**src/rtl/gigatron_pkg.sv**
```systemverilog
// Shared constants for the Gigatron input path: button/OUT bit positions and
// the switch-to-controller-byte mapping.
package gigatron_pkg;

  localparam int BTN_RIGHT  = 0;
  localparam int BTN_LEFT   = 1;
  localparam int BTN_DOWN   = 2;
  localparam int BTN_UP     = 3;
  localparam int BTN_START  = 4;
  localparam int BTN_SELECT = 5;
  localparam int BTN_B      = 6;
  localparam int BTN_A      = 7;

  localparam int OUT_HSYNC  = 6;
  localparam int OUT_VSYNC  = 7;

  localparam int NUM_SW     = 4;

  localparam logic [7:0] BUTTONS_RELEASED = 8'hFF;

  // Accepted switches are active-high; the controller byte is active-low.
  // Start is synthesised from Up+Down held together.
  function automatic logic [7:0] map_buttons(input logic [NUM_SW-1:0] acc);
    logic [7:0] b;
    b              = BUTTONS_RELEASED;
    b[BTN_RIGHT]   = ~acc[0];
    b[BTN_LEFT]    = ~acc[1];
    b[BTN_DOWN]    = ~acc[2];
    b[BTN_UP]      = ~acc[3];
    b[BTN_START]   = ~(acc[2] & acc[3]);
    return b;
  endfunction

endpackage

```
**src/rtl/gigatron_in_port_switch_debouncer.sv**
```systemverilog
// One board switch: two-flop synchronizer plus, when GIGATRON_IN_DEBOUNCE_EN
// is defined, a stable-input counter gating changes to the accepted value.
module switch_debouncer #(
  parameter logic [15:0] DEBOUNCE_CYCLES = 16'd50000
) (
  input  logic clock,
  input  logic reset,
  input  logic sw_raw,
  output logic accepted
);

  logic [1:0] sync_q;

  always_ff @(posedge clock) begin
    if (!reset) sync_q <= 2'b00;
    else        sync_q <= {sync_q[0], sw_raw};
  end

`ifdef GIGATRON_IN_DEBOUNCE_EN
  localparam logic [15:0] LAST = (DEBOUNCE_CYCLES == 16'd0) ? 16'd0 : DEBOUNCE_CYCLES - 16'd1;

  logic [15:0] cnt;
  logic        acc_q;

  always_ff @(posedge clock) begin
    if (!reset) begin
      cnt   <= 16'd0;
      acc_q <= 1'b0;
    end else if (sync_q[1] == acc_q) begin
      cnt <= 16'd0;
    end else if (cnt == LAST) begin
      acc_q <= sync_q[1];
      cnt   <= 16'd0;
    end else begin
      cnt <= cnt + 16'd1;
    end
  end

  assign accepted = acc_q;
`else
  assign accepted = sync_q[1];
`endif

endmodule

```
**src/rtl/gigatron_in_port.sv**
```systemverilog
// Gigatron IN-bus source: debounced switches -> controller byte, modelled
// serial link clocked by the CPU's own OUT-register sync bits.
// Build option: GIGATRON_IN_DEBOUNCE_EN enables the debounce counters.
module gigatron_in_port
  import gigatron_pkg::*;
#(
  parameter logic [15:0] DEBOUNCE_CYCLES = 16'd50000
) (
  input  logic       clock,
  input  logic       reset,
  input  logic [3:0] sw,
  input  logic       out_strobe,
  input  logic [7:0] out_data,
  output logic [7:0] in_data,
  output logic [7:0] buttons,
  output logic [7:0] frame_count
);

  logic [NUM_SW-1:0] acc;

  for (genvar i = 0; i < NUM_SW; i++) begin : g_sw
    switch_debouncer #(
      .DEBOUNCE_CYCLES(DEBOUNCE_CYCLES)
    ) u_deb (
      .clock   (clock),
      .reset   (reset),
      .sw_raw  (sw[i]),
      .accepted(acc[i])
    );
  end

  logic [7:0] buttons_q;

  always_ff @(posedge clock) begin
    if (!reset) buttons_q <= BUTTONS_RELEASED;
    else        buttons_q <= map_buttons(acc);
  end

  assign buttons = buttons_q;

  // {vsync, hsync}; sync_prev trails sync_reg by one cycle so each
  // strobe-induced transition yields a single-cycle edge pulse.
  logic [1:0] sync_reg, sync_prev;
  logic       hsync_rise, vsync_fall;

  always_ff @(posedge clock) begin
    if (!reset) begin
      sync_reg  <= 2'b11;
      sync_prev <= 2'b11;
    end else begin
      if (out_strobe) sync_reg <= {out_data[OUT_VSYNC], out_data[OUT_HSYNC]};
      sync_prev <= sync_reg;
    end
  end

  assign hsync_rise = ~sync_prev[0] &  sync_reg[0];
  assign vsync_fall =  sync_prev[1] & ~sync_reg[1];

  logic [7:0] ctrl_sr, in_sr, frame_q;

  always_ff @(posedge clock) begin
    if (!reset) begin
      ctrl_sr <= BUTTONS_RELEASED;
      in_sr   <= 8'hFF;
      frame_q <= 8'h00;
    end else begin
      // Load takes priority over shift while vsync is low.
      if (!sync_reg[1])    ctrl_sr <= buttons_q;
      else if (hsync_rise) ctrl_sr <= {ctrl_sr[6:0], 1'b1};
      if (hsync_rise)      in_sr   <= {in_sr[6:0], ctrl_sr[7]};
      if (vsync_fall)      frame_q <= frame_q + 8'd1;
    end
  end

  assign in_data     = in_sr;
  assign frame_count = frame_q;

endmodule

```
**config.mk**
```make
export PLATFORM = ihp-sg13g2
export DESIGN_NAME = gigatron_in_port
export DESIGN_NICKNAME = d
export VERILOG_FILES = /design/src/rtl/gigatron_pkg.sv /design/src/rtl/gigatron_in_port_switch_debouncer.sv /design/src/rtl/gigatron_in_port.sv
export SDC_FILE = /design/constraint.sdc
export NUM_CORES = 1
export LEC_CHECK = 0
export ABC_AREA = 1
export BUFFER_PORTS_ARGS = -buffer_cell sg13g2_buf_4
export CORE_UTILIZATION = 35
export DETAILED_ROUTE_END_ITERATION = 7
export GPL_TIMING_DRIVEN = 0
export PLACE_DENSITY = 0.61
export SLEW_MARGIN = 20
export SYNTH_ARGS = -nofsm -noshare
export SYNTH_HDL_FRONTEND = slang
export SYNTH_SLANG_ARGS = --single-unit
```
**constraint.sdc**
```tcl
create_clock -name clock -period 1.3 [get_ports clock]
set_clock_uncertainty 0.05 [all_clocks]
set_input_delay 0.195 -clock clock [delete_from_list [all_inputs] [get_ports clock]]
set_output_delay 0.195 -clock clock [all_outputs]
set_load 0.01 [all_outputs]
```
**ihp-sg13g2_excerpts/config.mk**
```make
# Some lines of ihp-sg13g2/config.mk
# The design's config.mk overrides what is set with ?=.
export DONT_USE_CELLS += \
sg13g2_lgcp_1 \
sg13g2_sighold \
sg13g2_slgcp_1 \
sg13g2_dfrbp_2
export MIN_ROUTING_LAYER    ?= Metal2
export MAX_ROUTING_LAYER    ?= Metal5
```
**ihp-sg13g2_excerpts/tech.lef**
```lef
# Some lines of ihp-sg13g2/lef/sg13g2_tech.lef
LAYER Metal1
  TYPE ROUTING ;
  DIRECTION HORIZONTAL ;
  PITCH 0.42 ;
  WIDTH 0.16 ;
END Metal1
LAYER Metal2
  TYPE ROUTING ;
  DIRECTION VERTICAL ;
  PITCH 0.48 ;
  WIDTH 0.20 ;
END Metal2
LAYER Metal3
  TYPE ROUTING ;
  DIRECTION HORIZONTAL ;
  PITCH 0.42 ;
  WIDTH 0.20 ;
END Metal3
LAYER Metal4
  TYPE ROUTING ;
  DIRECTION VERTICAL ;
  PITCH 0.48 ;
  WIDTH 0.20 ;
END Metal4
LAYER Metal5
  TYPE ROUTING ;
  DIRECTION HORIZONTAL ;
  PITCH 0.42 ;
  WIDTH 0.20 ;
END Metal5
# Some lines of ihp-sg13g2/lef/sg13g2_stdcell.lef
SITE CoreSite
  CLASS CORE ;
  SIZE 0.48 BY 3.78 ;
END CoreSite
```
**ihp-sg13g2_excerpts/setRC.tcl**
```tcl
# Some lines of ihp-sg13g2/setRC.tcl
# Resistance in kohm and capacitance in pF, per um of wire. Final timing uses extracted values instead.
set_layer_rc -layer Metal2 -resistance 2.53519E-03 -capacitance 1.69121E-04
set_layer_rc -layer Metal3 -resistance 1.54329E-03 -capacitance 1.82832E-04
set_layer_rc -layer Metal4 -resistance 6.31424E-04 -capacitance 1.66454E-04
set_layer_rc -layer Metal5 -resistance 6.84051E-04 -capacitance 8.57431E-05
set_wire_rc -signal -resistance 2.07259E-03 -capacitance 1.73072E-04
set_wire_rc -clock -resistance 2.48603E-03 -capacitance 1.44812E-04
```
**ihp-sg13g2_excerpts/cells.lib**
```liberty
/* Parts of the Liberty data used for synthesis and timing (excerpt, values as in the source). It
   holds, for a selection of cell families, the type with the most total area after synthesis (run
   1). It also covers part of the worst setup path after layout (run 1). Delay tables are given for
   some arcs of that path. Further tables are examples, with their first few index points only.
   Other cells, attributes and tables are omitted. */
/* ihp-sg13g2/lib/sg13g2_stdcell_typ_1p20V_25C.lib */
library (sg13g2_stdcell_typ_1p20V_25C) {
  delay_model : table_lookup;
  capacitive_load_unit (1,pf);
  leakage_power_unit : "1pW";
  time_unit : "1ns";
  voltage_unit : "1V";
  input_threshold_pct_fall : 50;
  input_threshold_pct_rise : 50;
  nom_temperature : 25;
  nom_voltage : 1.2;
  output_threshold_pct_fall : 50;
  output_threshold_pct_rise : 50;
  slew_lower_threshold_pct_fall : 20;
  slew_lower_threshold_pct_rise : 20;
  slew_upper_threshold_pct_fall : 80;
  slew_upper_threshold_pct_rise : 80;
  operating_conditions (sg13g2_stdcell_typ_1p20V_25C) {
    process : 1;
    temperature : 25;
    voltage : 1.2;
  }
  power_lut_template (POWER_7x7ds1) {
    variable_1 : input_transition_time;
    variable_2 : total_output_net_capacitance;
  }
  lu_table_template (TIMING_DELAY_7x7ds1) {
    variable_1 : input_net_transition;
    variable_2 : total_output_net_capacitance;
  }
  power_lut_template (passive_POWER_7x1ds1) {
    variable_1 : input_transition_time;
  }
  cell (sg13g2_a21oi_1) {
    area : 9.072;
    cell_leakage_power : 114.477;
    pin (Y) {
      direction : "output";
      function : "!((A1*A2)+B1)";
      max_capacitance : 0.3;
    }
    pin (A1) {
      direction : "input";
      capacitance : 0.00301392;
    }
    pin (A2) {
      direction : "input";
      capacitance : 0.00304949;
    }
    pin (B1) {
      direction : "input";
      capacitance : 0.00287829;
    }
  }
  cell (sg13g2_dfrbpq_1) {
    area : 48.9888;
    cell_leakage_power : 510.516;
    pin (Q) {
      direction : "output";
      function : "IQ";
      max_capacitance : 0.3;
    }
    pin (CLK) {
      direction : "input";
      capacitance : 0.00276968;
      internal_power () {
        rise_power (passive_POWER_7x1ds1) {
          index_1 ("0.0186, 0.0966");
          values ( \
            "0.0110468, 0.0106605" \
          );
        }
      }
    }
    pin (D) {
      direction : "input";
      capacitance : 0.00141962;
    }
    pin (RESET_B) {
      direction : "input";
      capacitance : 0.00508666;
    }
    ff (IQ,IQN) {
      clear : "RESET_B'";
      clocked_on : "CLK";
      next_state : "D";
    }
  }
  cell (sg13g2_dfrbpq_2) {
    area : 50.8032;
    pin (Q) {
      direction : "output";
      function : "IQ";
      max_capacitance : 0.6;
      timing () {
        related_pin : "CLK";
        timing_sense : non_unate;
        timing_type : rising_edge;
        cell_fall (TIMING_DELAY_7x7ds1) {
          index_1 ("0.0186, 0.0966, 0.174, 0.3294, 0.6408, 1.263, 2.5074");
          index_2 ("0.001, 0.0468, 0.078, 0.1296, 0.216, 0.36, 0.6");
          values ( \
            "0.166796, 0.229169, 0.264228, 0.321604, 0.417295, 0.576601, 0.841756", \
            "0.204373, 0.266674, 0.301771, 0.359087, 0.454836, 0.614001, 0.879566", \
            "0.229688, 0.291984, 0.327085, 0.384473, 0.480137, 0.639458, 0.904642", \
            "0.266348, 0.328652, 0.363775, 0.42114, 0.516847, 0.676008, 0.941281", \
            "0.317347, 0.379652, 0.414753, 0.472102, 0.567793, 0.727, 0.992259", \
            "0.386113, 0.448498, 0.483598, 0.540978, 0.636648, 0.795895, 1.06114", \
            "0.47277, 0.535037, 0.570129, 0.627507, 0.723248, 0.882508, 1.14765" \
          );
        }
      }
    }
    pin (CLK) {
      direction : "input";
      capacitance : 0.00277906;
    }
    pin (D) {
      direction : "input";
      capacitance : 0.00142328;
    }
    pin (RESET_B) {
      direction : "input";
      capacitance : 0.00513072;
    }
    ff (IQ,IQN) {
      clear : "RESET_B'";
      clocked_on : "CLK";
      next_state : "D";
    }
  }
  cell (sg13g2_nand2_1) {
    area : 7.2576;
    cell_leakage_power : 81.2456;
    pin (Y) {
      direction : "output";
      function : "!(A*B)";
      max_capacitance : 0.3;
      internal_power () {
        related_pin : "B";
        rise_power (POWER_7x7ds1) {
          index_1 ("0.0186, 0.0966, 0.174");
          index_2 ("0.001, 0.0234, 0.039");
          values ( \
            "0.00191815, 0.00206323, 0.00203896", \
            "0.00176814, 0.00192937, 0.00193448", \
            "0.00188254, 0.00186873, 0.00190522" \
          );
        }
      }
    }
    pin (A) {
      direction : "input";
      capacitance : 0.00288593;
    }
    pin (B) {
      direction : "input";
      capacitance : 0.00297812;
    }
  }
  cell (sg13g2_nand2b_2) {
    area : 14.5152;
    pin (Y) {
      direction : "output";
      function : "!(!A_N*B)";
      max_capacitance : 0.6;
      timing () {
        related_pin : "B";
        timing_sense : negative_unate;
        timing_type : combinational;
        cell_rise (TIMING_DELAY_7x7ds1) {
          index_1 ("0.0186, 0.0966, 0.174, 0.3294, 0.6408, 1.263, 2.5074");
          index_2 ("0.001, 0.0468, 0.078, 0.1296, 0.216, 0.36, 0.6");
          values ( \
            "0.0202435, 0.0865096, 0.129812, 0.201265, 0.320846, 0.520404, 0.852267", \
            "0.0386663, 0.129232, 0.174052, 0.245891, 0.36561, 0.564777, 0.897035", \
            "0.0476274, 0.162803, 0.213004, 0.287592, 0.407751, 0.60722, 0.939566", \
            "0.0583071, 0.215122, 0.278341, 0.36516, 0.493253, 0.695358, 1.02753", \
            "0.0696699, 0.29076, 0.37596, 0.489502, 0.644076, 0.865425, 1.2064", \
            "0.0788589, 0.387043, 0.50979, 0.664964, 0.869806, 1.14435, 1.532", \
            "0.0788599, 0.503476, 0.67855, 0.903463, 1.19085, 1.56368, 2.05773" \
          );
        }
      }
    }
    pin (A_N) {
      direction : "input";
      capacitance : 0.00219968;
    }
    pin (B) {
      direction : "input";
      capacitance : 0.00561566;
    }
  }
  cell (sg13g2_nor2b_2) {
    area : 12.7008;
    pin (Y) {
      direction : "output";
      function : "!(A+!B_N)";
      max_capacitance : 0.6;
      timing () {
        related_pin : "B_N";
        timing_sense : positive_unate;
        timing_type : combinational;
        cell_rise (TIMING_DELAY_7x7ds1) {
          index_1 ("0.0186, 0.0966, 0.174, 0.3294, 0.6408, 1.263, 2.5074");
          index_2 ("0.001, 0.0468, 0.078, 0.1296, 0.216, 0.36, 0.6");
          values ( \
            "0.0785573, 0.213982, 0.30378, 0.452294, 0.700361, 1.11411, 1.80351", \
            "0.116584, 0.252127, 0.34221, 0.490906, 0.739416, 1.15316, 1.84362", \
            "0.14183, 0.278166, 0.368214, 0.51686, 0.765546, 1.17908, 1.86885", \
            "0.178896, 0.316831, 0.406917, 0.555457, 0.803968, 1.21797, 1.90772", \
            "0.230183, 0.372619, 0.462722, 0.611102, 0.859727, 1.27363, 1.96328", \
            "0.299348, 0.451771, 0.541562, 0.690273, 0.938432, 1.35275, 2.04218", \
            "0.39223, 0.563752, 0.653312, 0.801278, 1.05065, 1.46385, 2.15312" \
          );
        }
      }
    }
    pin (A) {
      direction : "input";
      capacitance : 0.00567165;
    }
    pin (B_N) {
      direction : "input";
      capacitance : 0.00268047;
    }
  }
  cell (sg13g2_o21ai_1) {
    area : 9.072;
    cell_leakage_power : 126.64;
    pin (Y) {
      direction : "output";
      function : "!((A1+A2)*B1)";
      max_capacitance : 0.3;
    }
    pin (A1) {
      direction : "input";
      capacitance : 0.00337155;
    }
    pin (A2) {
      direction : "input";
      capacitance : 0.0033406;
    }
    pin (B1) {
      direction : "input";
      capacitance : 0.00320963;
    }
  }
}
```
# [Use of the excerpt's cells after synthesis (run 1)]
[synth_cells_by_type] cell_type="dfrbpq_1" count=41 total_area_um2=2008.5
[synth_cells_by_type] cell_type="nand2_1" count=23 total_area_um2=166.9
[synth_cells_by_type] cell_type="o21ai_1" count=18 total_area_um2=163.3
[synth_cells_by_type] cell_type="a21oi_1" count=15 total_area_um2=136.1
[synth_cells_by_type] cell_type="nor2b_2" count=2 total_area_um2=25.4
[synth_cells_by_type] cell_type="nand2b_2" count=1 total_area_um2=14.5
[synth_cells_by_type] cell_type="types not in the excerpt (11)" count=64 total_area_um2=508.0
[synth_cells_by_type] cell_type="all cells" count=164 total_area_um2=3022.8

# [Slew, load and delay along the final worst setup path (run 1)]
# With extracted wires. A load is pins plus wire; the timer also models wire resistance, so a delay can differ from the table's value at that load.
[layout_launch] path_type="reg2reg" launch_clock_arrival_ns=0.2250
[layout_arcs] cell_type="dfrbpq_2" pins="CLK to Q" edge_in_out="rise to fall" input_wire_delay_ns=0.0000 input_slew_ns=0.0414 fanout=2 load_cap_pF=0.0281 cell_delay_ns=0.2144 out_arrival_ns=0.4394
[layout_arcs] cell_type="inv_8" pins="A to Y" edge_in_out="fall to rise" input_wire_delay_ns=0.0004 input_slew_ns=0.0556 fanout=2 load_cap_pF=0.0118 cell_delay_ns=0.0276 out_arrival_ns=0.4674
[layout_arcs] cell_type="buf_2" pins="A to X" edge_in_out="rise to rise" input_wire_delay_ns=0.0000 input_slew_ns=0.0203 fanout=8 load_cap_pF=0.0390 cell_delay_ns=0.1148 out_arrival_ns=0.5822
[layout_arcs] cell_type="nand2_2" pins="A to Y" edge_in_out="rise to fall" input_wire_delay_ns=0.0004 input_slew_ns=0.0881 fanout=2 load_cap_pF=0.0097 cell_delay_ns=0.0689 out_arrival_ns=0.6515
[layout_arcs] cell_type="nor2_2" pins="B to Y" edge_in_out="fall to rise" input_wire_delay_ns=0.0001 input_slew_ns=0.0509 fanout=4 load_cap_pF=0.0168 cell_delay_ns=0.0914 out_arrival_ns=0.7430
[layout_arcs] cell_type="nand3_1" pins="C to Y" edge_in_out="rise to fall" input_wire_delay_ns=0.0002 input_slew_ns=0.0879 fanout=3 load_cap_pF=0.0141 cell_delay_ns=0.1619 out_arrival_ns=0.9050
[layout_arcs] cell_type="nor2b_2" pins="A to Y" edge_in_out="fall to rise" input_wire_delay_ns=0.0002 input_slew_ns=0.1382 fanout=4 load_cap_pF=0.0202 cell_delay_ns=0.1253 out_arrival_ns=1.0306
[layout_arcs] cell_type="nand2_2" pins="A to Y" edge_in_out="rise to fall" input_wire_delay_ns=0.0004 input_slew_ns=0.1135 fanout=2 load_cap_pF=0.0092 cell_delay_ns=0.0739 out_arrival_ns=1.1049
[layout_arcs] cell_type="nand2b_2" pins="B to Y" edge_in_out="fall to rise" input_wire_delay_ns=0.0000 input_slew_ns=0.0537 fanout=1 load_cap_pF=0.0038 cell_delay_ns=0.0333 out_arrival_ns=1.1382
[layout_arcs] cell_type="nor2b_2" pins="B_N to Y" edge_in_out="rise to rise" input_wire_delay_ns=0.0000 input_slew_ns=0.0272 fanout=1 load_cap_pF=0.0030 cell_delay_ns=0.0888 out_arrival_ns=1.2270
[layout_capture] t_arrival_ns=1.2270 t_required_ns=1.3625 path_slack_ns=0.1355

==> results.py, run 1 <==
metrics = {
    "synth": {
        "seq_area_frac_synth": 0.664,
        "synth-seq-cells": 41,
        "synth_cells": 164,
        "yosysMostFrequentCell": "dfrbpq_1",
        "synthTopCellsByCount": "dfrbpq_1, inv_1, nand2_1, o21ai_1, a21oi_1",
        "ys_top_cells_by_area": "dfrbpq_1, nand2_1, o21ai_1, a21oi_1, inv_1",
        "synthesis.area_um2": 3020,
        "yosysWarnings": 1,
        "yosysTopAreaCellShare": 0.664,
        "syn_avg_cell_area_um2": 18.4,
        "ys_dominant_reg_cell": "dfrbpq_1",
        "yosysUniqueCellTypes": 17,
        "yosys.area.top_type": "dfrbpq_1",
    },
    "worst_setup_path": {
        "r2r-start": "sync_reg[1]",
        "crit_family": "simple AND/OR/NAND/NOR gates",
        "cpPeakStageDelay_ps": 210,
        "crit_chain": "inv_8, buf_2, nand2_2, nor2_2, nand3_1, nor2b_2, nand2_2, nand2b_2, nor2b_2",
        "cp_num_buf_inv": 2,
        "worstPathArrival_ps": 1230,
        "critPathLaunchType": "register",
        "worstReg2RegEnd": "frame_count[7]",
        "rr_worst_depth": 9,
        "worstSetupPathType": "register to register",
        "worstPathRequired_ps": 1360,
        "crit_cells": 9,
        "cp-startpoint": "sync_reg[1]",
        "slowest_stage": "dfrbpq_2",
        "critical_path.max_fanout": 8,
        "rrSetupSlack_ps": 140,
        "end_kind": "register",
        "cp-endpoint": "frame_count[7]",
    },
    "finish": {
        "antenna_cells": 0,
        "drive_gt1_frac": 0.180,
        "post-route-util": 0.474,
        "fillers": 513,
        "areaGrowthSynthToFinish_pct": 31.9,
        "final_cells": 261,
        "nets": 271,
    },
    "power": {
        "irDropWorstVdd_uv": 3600,
        "power.density_nw_per_um2": 601,
        "leakage_uw": 0.294,
    },
    "floorplanning": {
        "chipWidth_um": 128,
        "initial_utilization": 0.360,
        "row_count": 24,
        "fp.dieH_um": 128,
        "core_um2": 8400,
        "dieArea_um2": 16400,
        "n_tap_cell": 0,
        "ios": 39,
    },
    "sta": {
        "drv_fanout": 0,
        "worstMarginPinSlew_ps": 186,
        "rsz0062_at_grt": "false",
        "report.final.slew_viol_count": 0,
        "fmax_mhz": 859,
        "layout_min_cycle_time_ps": 1160,
        "setup_viol": 0,
        "finalCritPeriodShare": 0.896,
        "slew-limit-headroom": 0.926,
        "hold_violations": 0,
    },
    "grt": {
        "gr-total-overflow": 0,
        "grt_start_max_net_pins": 9,
        "antenna_found_initial": 0,
        "grt_pass1_vias": 1168,
        "grt_pass1_wl_um": 7330,
        "grt_usage": 0.0429,
    },
    "drt": {
        "dr_wl_metal3_um": 1680,
        "drt-pass1-iter-count": 4,
        "routed_wl_um": 4760,
        "drc": 0,
        "drtIter0Drc": 36,
        "dr_wl_metal4_um": 69,
        "drt-wirelength-per-cell_um": 18.3,
        "vias": 1202,
        "ant_nets": 0,
        "vias_per_cell": 4.61,
        "route.layer.metal2.wl_um": 3010,
    },
    "clock_tree": {
        "cts_root_buf": "buf_4",
        "numCtsBuffers": 9,
        "clkSinkCount": 41,
        "cts_tree": "built",
        "path_clk_slew_ps": 50,
        "postCtsHoldBufs": 0,
        "clk_latency_ps": 230,
        "h-tree-depth": 3,
        "cts.path.max_buffers": 2,
    },
    "placed_design": {
        "placed_cells": 241,
        "hpwl_um": 3660,
        "gp_congestion": 0.454,
        "port_buffers": 28,
    },
    "status": {
        "status": "completed",
    },
    "min_path": {
        "min-delay-path-class": "input port to register",
    },
    "run": {
        "cap_violations": 0,
    },
}
## cells by family after synthesis
logic type | count (synthesis) | share of synthesized area
other | 1 | 0.00240
AND/OR/NAND/NOR | 51 | 0.142
AO/OA/AOI/OAI | 39 | 0.124
buffers and inverters | 32 | 0.0666
flip-flops | 41 | 0.664
## how the worst min path moves through the flow
stage / start / endpoint / cells past startpoint
2_1_floorplan: g_sw[0].u_deb.sync_q[1] / buttons[0] / 1
3_3_place_gp: g_sw[0].u_deb.sync_q[1] / buttons[0] / 1
3_5_place_dp: g_sw[1].u_deb.sync_q[1] / buttons[1] / 1
4_1_cts: sw[3] / g_sw[3].u_deb.sync_q[0] / 3
5_1_grt: sw[2] / g_sw[2].u_deb.sync_q[0] / 3
6_report: sw[3] / g_sw[3].u_deb.sync_q[0] / 3
## cell usage in the layout (no fill, tap or decap)
cell type and instances:
a21o_1 6, dfrbpq_2 1, buf_4 37, inv_1 30, nand2_2 2, buf_1 17, a21oi_1 15, nor2_2 2
tiehi 44, inv_8 1, dfrbpq_1 40, nand2b_2 1, nor2b_1 3, nand2_1 23, buf_2 1, nor3_1 6
nor2_1 6, nor2b_2 2, o21ai_1 18, nand3_1 6
## timing repair
action,CTS,global route
pin swaps,0,1
gates resized for setup,1,1
setup buffers,0,4
endpoints found under the setup margin,2,3
## metal layers
layer   global-route usage  up-vias  part of all wire
Metal1                   -      703                 -
Metal2               0.122      475              0.63
Metal3              0.0576       24              0.35
Metal4                   0        0             0.014
Metal5                   0        -                 0
## area by class of cell
class                           count  area, µm²  share of cell area
Multi-Input combinational cell     90        806               0.202
Timing Repair Buffer               38        481               0.121
Buffer                              8       58.1              0.0146
Clock inverter                      7       38.1             0.00956
Tie cell                           44        319              0.0801
Inverter                           24        143              0.0360
Clock buffer                        9        131              0.0328
Sequential cell                    41       2010               0.504
## worst reg2reg max path, stage delays in order, from the launching register on
cell and delay (ps):
dfrbpq_2 210, inv_8 30, buf_2 110, nand2_2 70, nor2_2 90, nand3_1 160
nor2b_2 130, nand2_2 70, nand2b_2 30, nor2b_2 90
## per-stage QoR
stage / hold WS [ps] / total power [µW] / instance area [µm²] / worst slack (ps) / setup TNS, ps
after global placement: 185 / 1850 / 3740 / 189 / 0
after floorplan: 181 / 1790 / 3330 / 314 / 0
after global routing: 44.2 / 2490 / 3990 / 5.51 / 0
after detailed placement: 188 / 1860 / 3780 / -19.8 / -19.8
final: 57.3 / 2400 / 3990 / 136 / 0
after CTS: 48.9 / 2420 / 3960 / 13.8 / 0
## report_power, final
part | internal [µW] | switching [µW] | total, µW
registers | 1680 | 18.9 | 1700
clock network | 270 | 289 | 560
logic | 58.3 | 78.8 | 137
total | 2010 | 387 | 2400
No activity file was read; power rests on OpenSTA's default activity.
==> run 2, diff against run 1 <==
==> constraint.sdc (replaced) <==
create_clock -name clock -period 1.3 [get_ports clock]
set_clock_uncertainty 0.05 [all_clocks]
set_input_delay 0.065 -clock clock [delete_from_list [all_inputs] [get_ports clock]]
set_output_delay 0.065 -clock clock [all_outputs]
set_load 0.01 [all_outputs]
==> results.py, run 2 (synthesis gave the netlist of run 1 again) <==
metrics = {
    "status": {
        "status": "completed",
    },
    "worst_setup_path": {
        "worstPathArrival_ps": 1220,
        "end_kind": "register",
        "critPathLaunchType": "register",
        "worstSetupPathType": "register to register",
        "critical_path.max_fanout": 8,
        "worstPathRequired_ps": 1360,
    },
    "sta": {
        "layout_min_cycle_time_ps": 1160,
        "timing.hold.ws_ps": 54.1,
        "finalCritPeriodShare": 0.893,
        "setup_viol": 0,
        "final.setup.tns_ps": 0,
        "drv_fanout": 0,
        "worstMarginPinSlew_ps": 193,
        "slew-limit-headroom": 0.923,
        "report.final.slew_viol_count": 0,
        "fmax_mhz": 861,
        "hold_violations": 0,
        "rsz0062_at_grt": "false",
    },
    "floorplanning": {
        "ios": 39,
        "initial_utilization": 0.360,
        "n_tap_cell": 0,
        "row_count": 24,
        "dieArea_um2": 16400,
        "chipWidth_um": 128,
        "core_um2": 8400,
        "fp.dieH_um": 128,
    },
    "finish": {
        "mostFrequentLayoutCell": "tiehi",
        "nets": 278,
        "final_cells": 268,
        "antenna_cells": 0,
        "areaGrowthSynthToFinish_pct": 35.7,
        "fillers": 508,
        "drive_gt1_frac": 0.175,
        "most-common-layout-cells": "tiehi, dfrbpq_1, buf_4, inv_1, nand2_1",
        "post-route-util": 0.488,
    },
    "drt": {
        "drt-pass1-iter-count": 4,
        "drc": 0,
        "dr_wl_metal4_um": 57,
        "routed_wl_um": 4810,
        "ant_nets": 0,
        "route.layer.metal2.wl_um": 3070,
        "vias": 1209,
        "dr_wl_metal3_um": 1680,
        "vias_per_cell": 4.51,
        "drtIter0Drc": 40,
        "drt-wirelength-per-cell_um": 17.9,
    },
    "grt": {
        "antenna_found_initial": 0,
        "grt_start_max_net_pins": 9,
        "gr-total-overflow": 0,
        "grt_pass1_vias": 1194,
        "grt_usage": 0.0435,
        "grt_pass1_wl_um": 7470,
    },
    "clock_tree": {
        "h-tree-depth": 3,
        "cts_tree": "built",
        "clkSinkCount": 41,
        "cts_root_buf": "buf_4",
        "clk_latency_ps": 230,
        "path_clk_slew_ps": 50,
        "cts.path.max_buffers": 2,
        "numCtsBuffers": 9,
    },
    "placed_design": {
        "port_buffers": 28,
        "gp_congestion": 0.454,
        "placed_cells": 241,
        "hpwl_um": 3660,
    },
    "power": {
        "power.density_nw_per_um2": 588,
        "leakage_uw": 0.289,
        "irDropWorstVdd_uv": 2300,
    },
    "run": {
        "cap_violations": 0,
    },
    "min_path": {
        "min-delay-path-class": "input port to register",
    },
}
-- run 2: path summary, 6_finish.rpt --
kind	start	to	slack, ps	cells after the start
worst max-delay path	sync_reg[1]	frame_count[7]	140	9
worst min-delay path	reset	in_data[4]	50	3
worst max register to register	sync_reg[1]	frame_count[7]	140	9
worst min register to register	g_sw[0].u_deb.sync_q[1]	buttons[0]	200	1
-- run 2: area by class of cell --
type                       instances  area (µm²)  area share
clock buffer                       9         131      0.0319
multi-input combinational         90         806       0.196
sequential                        41        2010       0.490
timing repair buffer              45         595       0.145
buffer                             8        58.1      0.0142
inverter                          24         143      0.0350
tie                               44         319      0.0779
clock inverter                     7        38.1     0.00929
-- run 2: what timing repair did --
action / in CTS / in global routing
cloned: 0 / 0
gates resized for setup: 1 / 1
hold buffers: 7 / 0
endpoints found under the setup margin: 2 / 3
setup buffers: 0 / 4
pin swaps: 0 / 1
endpoints found under the hold margin: 6 / 0
-- run 2: where the power goes --
group          switching, µW  total, µW  internal [µW]
sequential              18.9       1700           1680
clock                    289        559            270
combinational           80.4        150           70.0
total                    388       2410           2020
-- run 2: through the flow --
step	cell area (µm²)	setup WS [ps]	power, µW
finish	4100	139	2410
CTS	4070	13.8	2430
floorplan	3330	314	1790
global route	4100	5.51	2500
detailed placement	3780	-19.8	1860
global placement	3740	189	1850
-- run 2: metal layers --
metal,track usage,part of all wire,up-vias
Metal1,-,-,718
Metal5,0,0,-
Metal4,0,0.012,0
Metal3,0.0576,0.35,20
Metal2,0.125,0.64,471
-- run 2: critical path: stages, from the launching register on --
cell,delay [ps]
dfrbpq_2,210
inv_8,30
buf_2,110
nand2_2,70
nor2_2,90
nand3_1,160
nor2b_2,130
nand2_2,70
nand2b_2,30
nor2b_2,90
==> run 3, diff against run 2 <==
--- a/config.mk
+++ b/config.mk
@@ -7,10 +7,11 @@
 export LEC_CHECK = 0
 export ABC_AREA = 1
 export BUFFER_PORTS_ARGS = -buffer_cell sg13g2_buf_4
+export CAP_MARGIN = 5
 export CORE_UTILIZATION = 35
 export DETAILED_ROUTE_END_ITERATION = 7
 export GPL_TIMING_DRIVEN = 0
-export PLACE_DENSITY = 0.61
+export PLACE_DENSITY = 0.64
 export SLEW_MARGIN = 20
 export SYNTH_ARGS = -nofsm -noshare
 export SYNTH_HDL_FRONTEND = slang
==> constraint.sdc (replaced) <==
create_clock -name clock -period 1.03 [get_ports clock]
set_clock_uncertainty 0.05 [all_clocks]
set_input_delay 0.0515 -clock clock [delete_from_list [all_inputs] [get_ports clock]]
set_output_delay 0.0515 -clock clock [all_outputs]
set_load 0.01 [all_outputs]
==> results.py, run 3 (synthesis gave the netlist of run 1 again) <==
metrics = {
    "power": {
        "power.density_nw_per_um2": 736,
        "finalPower_uw": 3060,
        "irDropWorstVdd_uv": 5960,
        "leakage_uw": 0.286,
    },
    "clock_tree": {
        "cts.path.max_buffers": 2,
        "clk_latency_ps": 230,
        "clkSinkCount": 41,
        "cts_root_buf": "buf_4",
        "h-tree-depth": 3,
        "path_clk_slew_ps": 50,
        "cts_tree": "built",
        "numCtsBuffers": 9,
    },
    "sta": {
        "rsz0062_at_grt": "true",
        "fmax_mhz": 1020,
        "worstMarginPinSlew_ps": 185,
        "slew-limit-headroom": 0.926,
        "layout_min_cycle_time_ps": 982,
        "drv_fanout": 0,
        "setup_slack_ps": 48.4,
        "finalCritPeriodShare": 0.953,
        "setup_viol": 0,
        "hold_violations": 0,
        "timing.hold.ws_ps": 47.6,
        "final.setup.tns_ps": 0,
        "report.final.slew_viol_count": 0,
    },
    "finish": {
        "fillers": 503,
        "mostFrequentLayoutCell": "tiehi",
        "nets": 283,
        "antenna_cells": 0,
        "areaGrowthSynthToFinish_pct": 37.3,
        "post-route-util": 0.494,
        "drive_gt1_frac": 0.183,
        "most-common-layout-cells": "tiehi, dfrbpq_1, buf_4, inv_1, nand2_1",
    },
    "worst_setup_path": {
        "worstPathArrival_ps": 1040,
        "end_kind": "register",
        "critPathLaunchType": "register",
        "worstPathRequired_ps": 1090,
        "critical_path.max_fanout": 4,
        "worstSetupPathType": "register to register",
    },
    "placed_design": {
        "hpwl_um": 3770,
        "port_buffers": 28,
        "pre_cts_slack_ps": -298,
        "gp_congestion": 0.466,
    },
    "grt": {
        "grt.metal4_usage": 0.00292,
        "gr-total-overflow": 0,
        "busiest_layer": "Metal2",
        "grt_pass1_wl_um": 7960,
        "grt_use_metal2": 0.129,
        "use_metal3": 0.0604,
        "grt_usage": 0.0460,
        "grt_pass1_vias": 1300,
        "grt_start_max_net_pins": 9,
        "antenna_found_initial": 0,
    },
    "floorplanning": {
        "fp.dieH_um": 128,
        "initial_utilization": 0.360,
        "ios": 39,
        "dieArea_um2": 16400,
        "core_um2": 8400,
        "row_count": 24,
        "n_tap_cell": 0,
        "chipWidth_um": 128,
    },
    "drt": {
        "vias_per_cell": 4.57,
        "drt-pass1-iter-count": 4,
        "vias": 1248,
        "routed_wl_um": 4990,
        "drtIter0Drc": 39,
        "drt-wirelength-per-cell_um": 18.3,
        "drc": 0,
        "ant_nets": 0,
    },
    "run": {
        "cap_violations": 0,
    },
    "min_path": {
        "min-delay-path-class": "input port to register",
    },
    "status": {
        "status": "completed",
    },
}
[run 3: metrics by stage]
| step | cells | instance area, µm² |
|---|---|---|
| CTS | 269 | 4150 |
| global placement | 235 | 3740 |
| detailed placement | 241 | 3780 |
| finish | 273 | 4150 |
| floorplan | 207 | 3330 |
| global route | 273 | 4150 |
[run 3: layer usage]
layer / vias up / routed length, µm
Metal4: 0 / 97
Metal2: 506 / 3100
Metal5: - / 0
Metal1: 728 / -
Metal3: 14 / 1790
[run 3: final timing paths]
kind	start	end	slack [ps]	depth (start not counted)
hold reg to reg	g_sw[1].u_deb.sync_q[1]	buttons[1]	200	1
setup reg to reg	sync_reg[1]	frame_count[7]	50	8
setup / recovery	sync_reg[1]	frame_count[7]	50	8
hold / removal	reset	in_data[4]	50	3
[run 3: worst max-delay path, stage by stage, from the launching register on]
cell	delay (ps)
dfrbpq_2	220
inv_8	30
nand2_2	50
nor2_2	60
nand3_1	140
nor2b_2	120
nand2_2	70
nand2b_2	30
nor2b_2	90
[run 3: final cells by class]
cell class,count,area (µm²),share of cell area
Timing Repair Buffer,50,631,0.152
Clock inverter,7,38.1,0.00918
Buffer,8,58.1,0.0140
Tie cell,44,319,0.0770
Sequential cell,41,2010,0.485
Clock buffer,9,131,0.0315
Multi-Input combinational cell,90,816,0.197
Inverter,24,143,0.0345
[run 3: what timing repair did]
item | 4_1_cts | 5_1_grt
endpoints found under the setup margin | 11 | 15
pin swaps | 3 | 3
hold buffers | 7 | 0
setup buffers | 5 | 5
gates resized for setup | 6 | 3
endpoints found under the hold margin | 6 | 0
[run 3: power by group]
group | total, µW | internal (µW) | switching (µW)
clock network | 710 | 341 | 368
logic | 198 | 91.1 | 107
registers | 2150 | 2120 | 24.2
total | 3060 | 2560 | 500
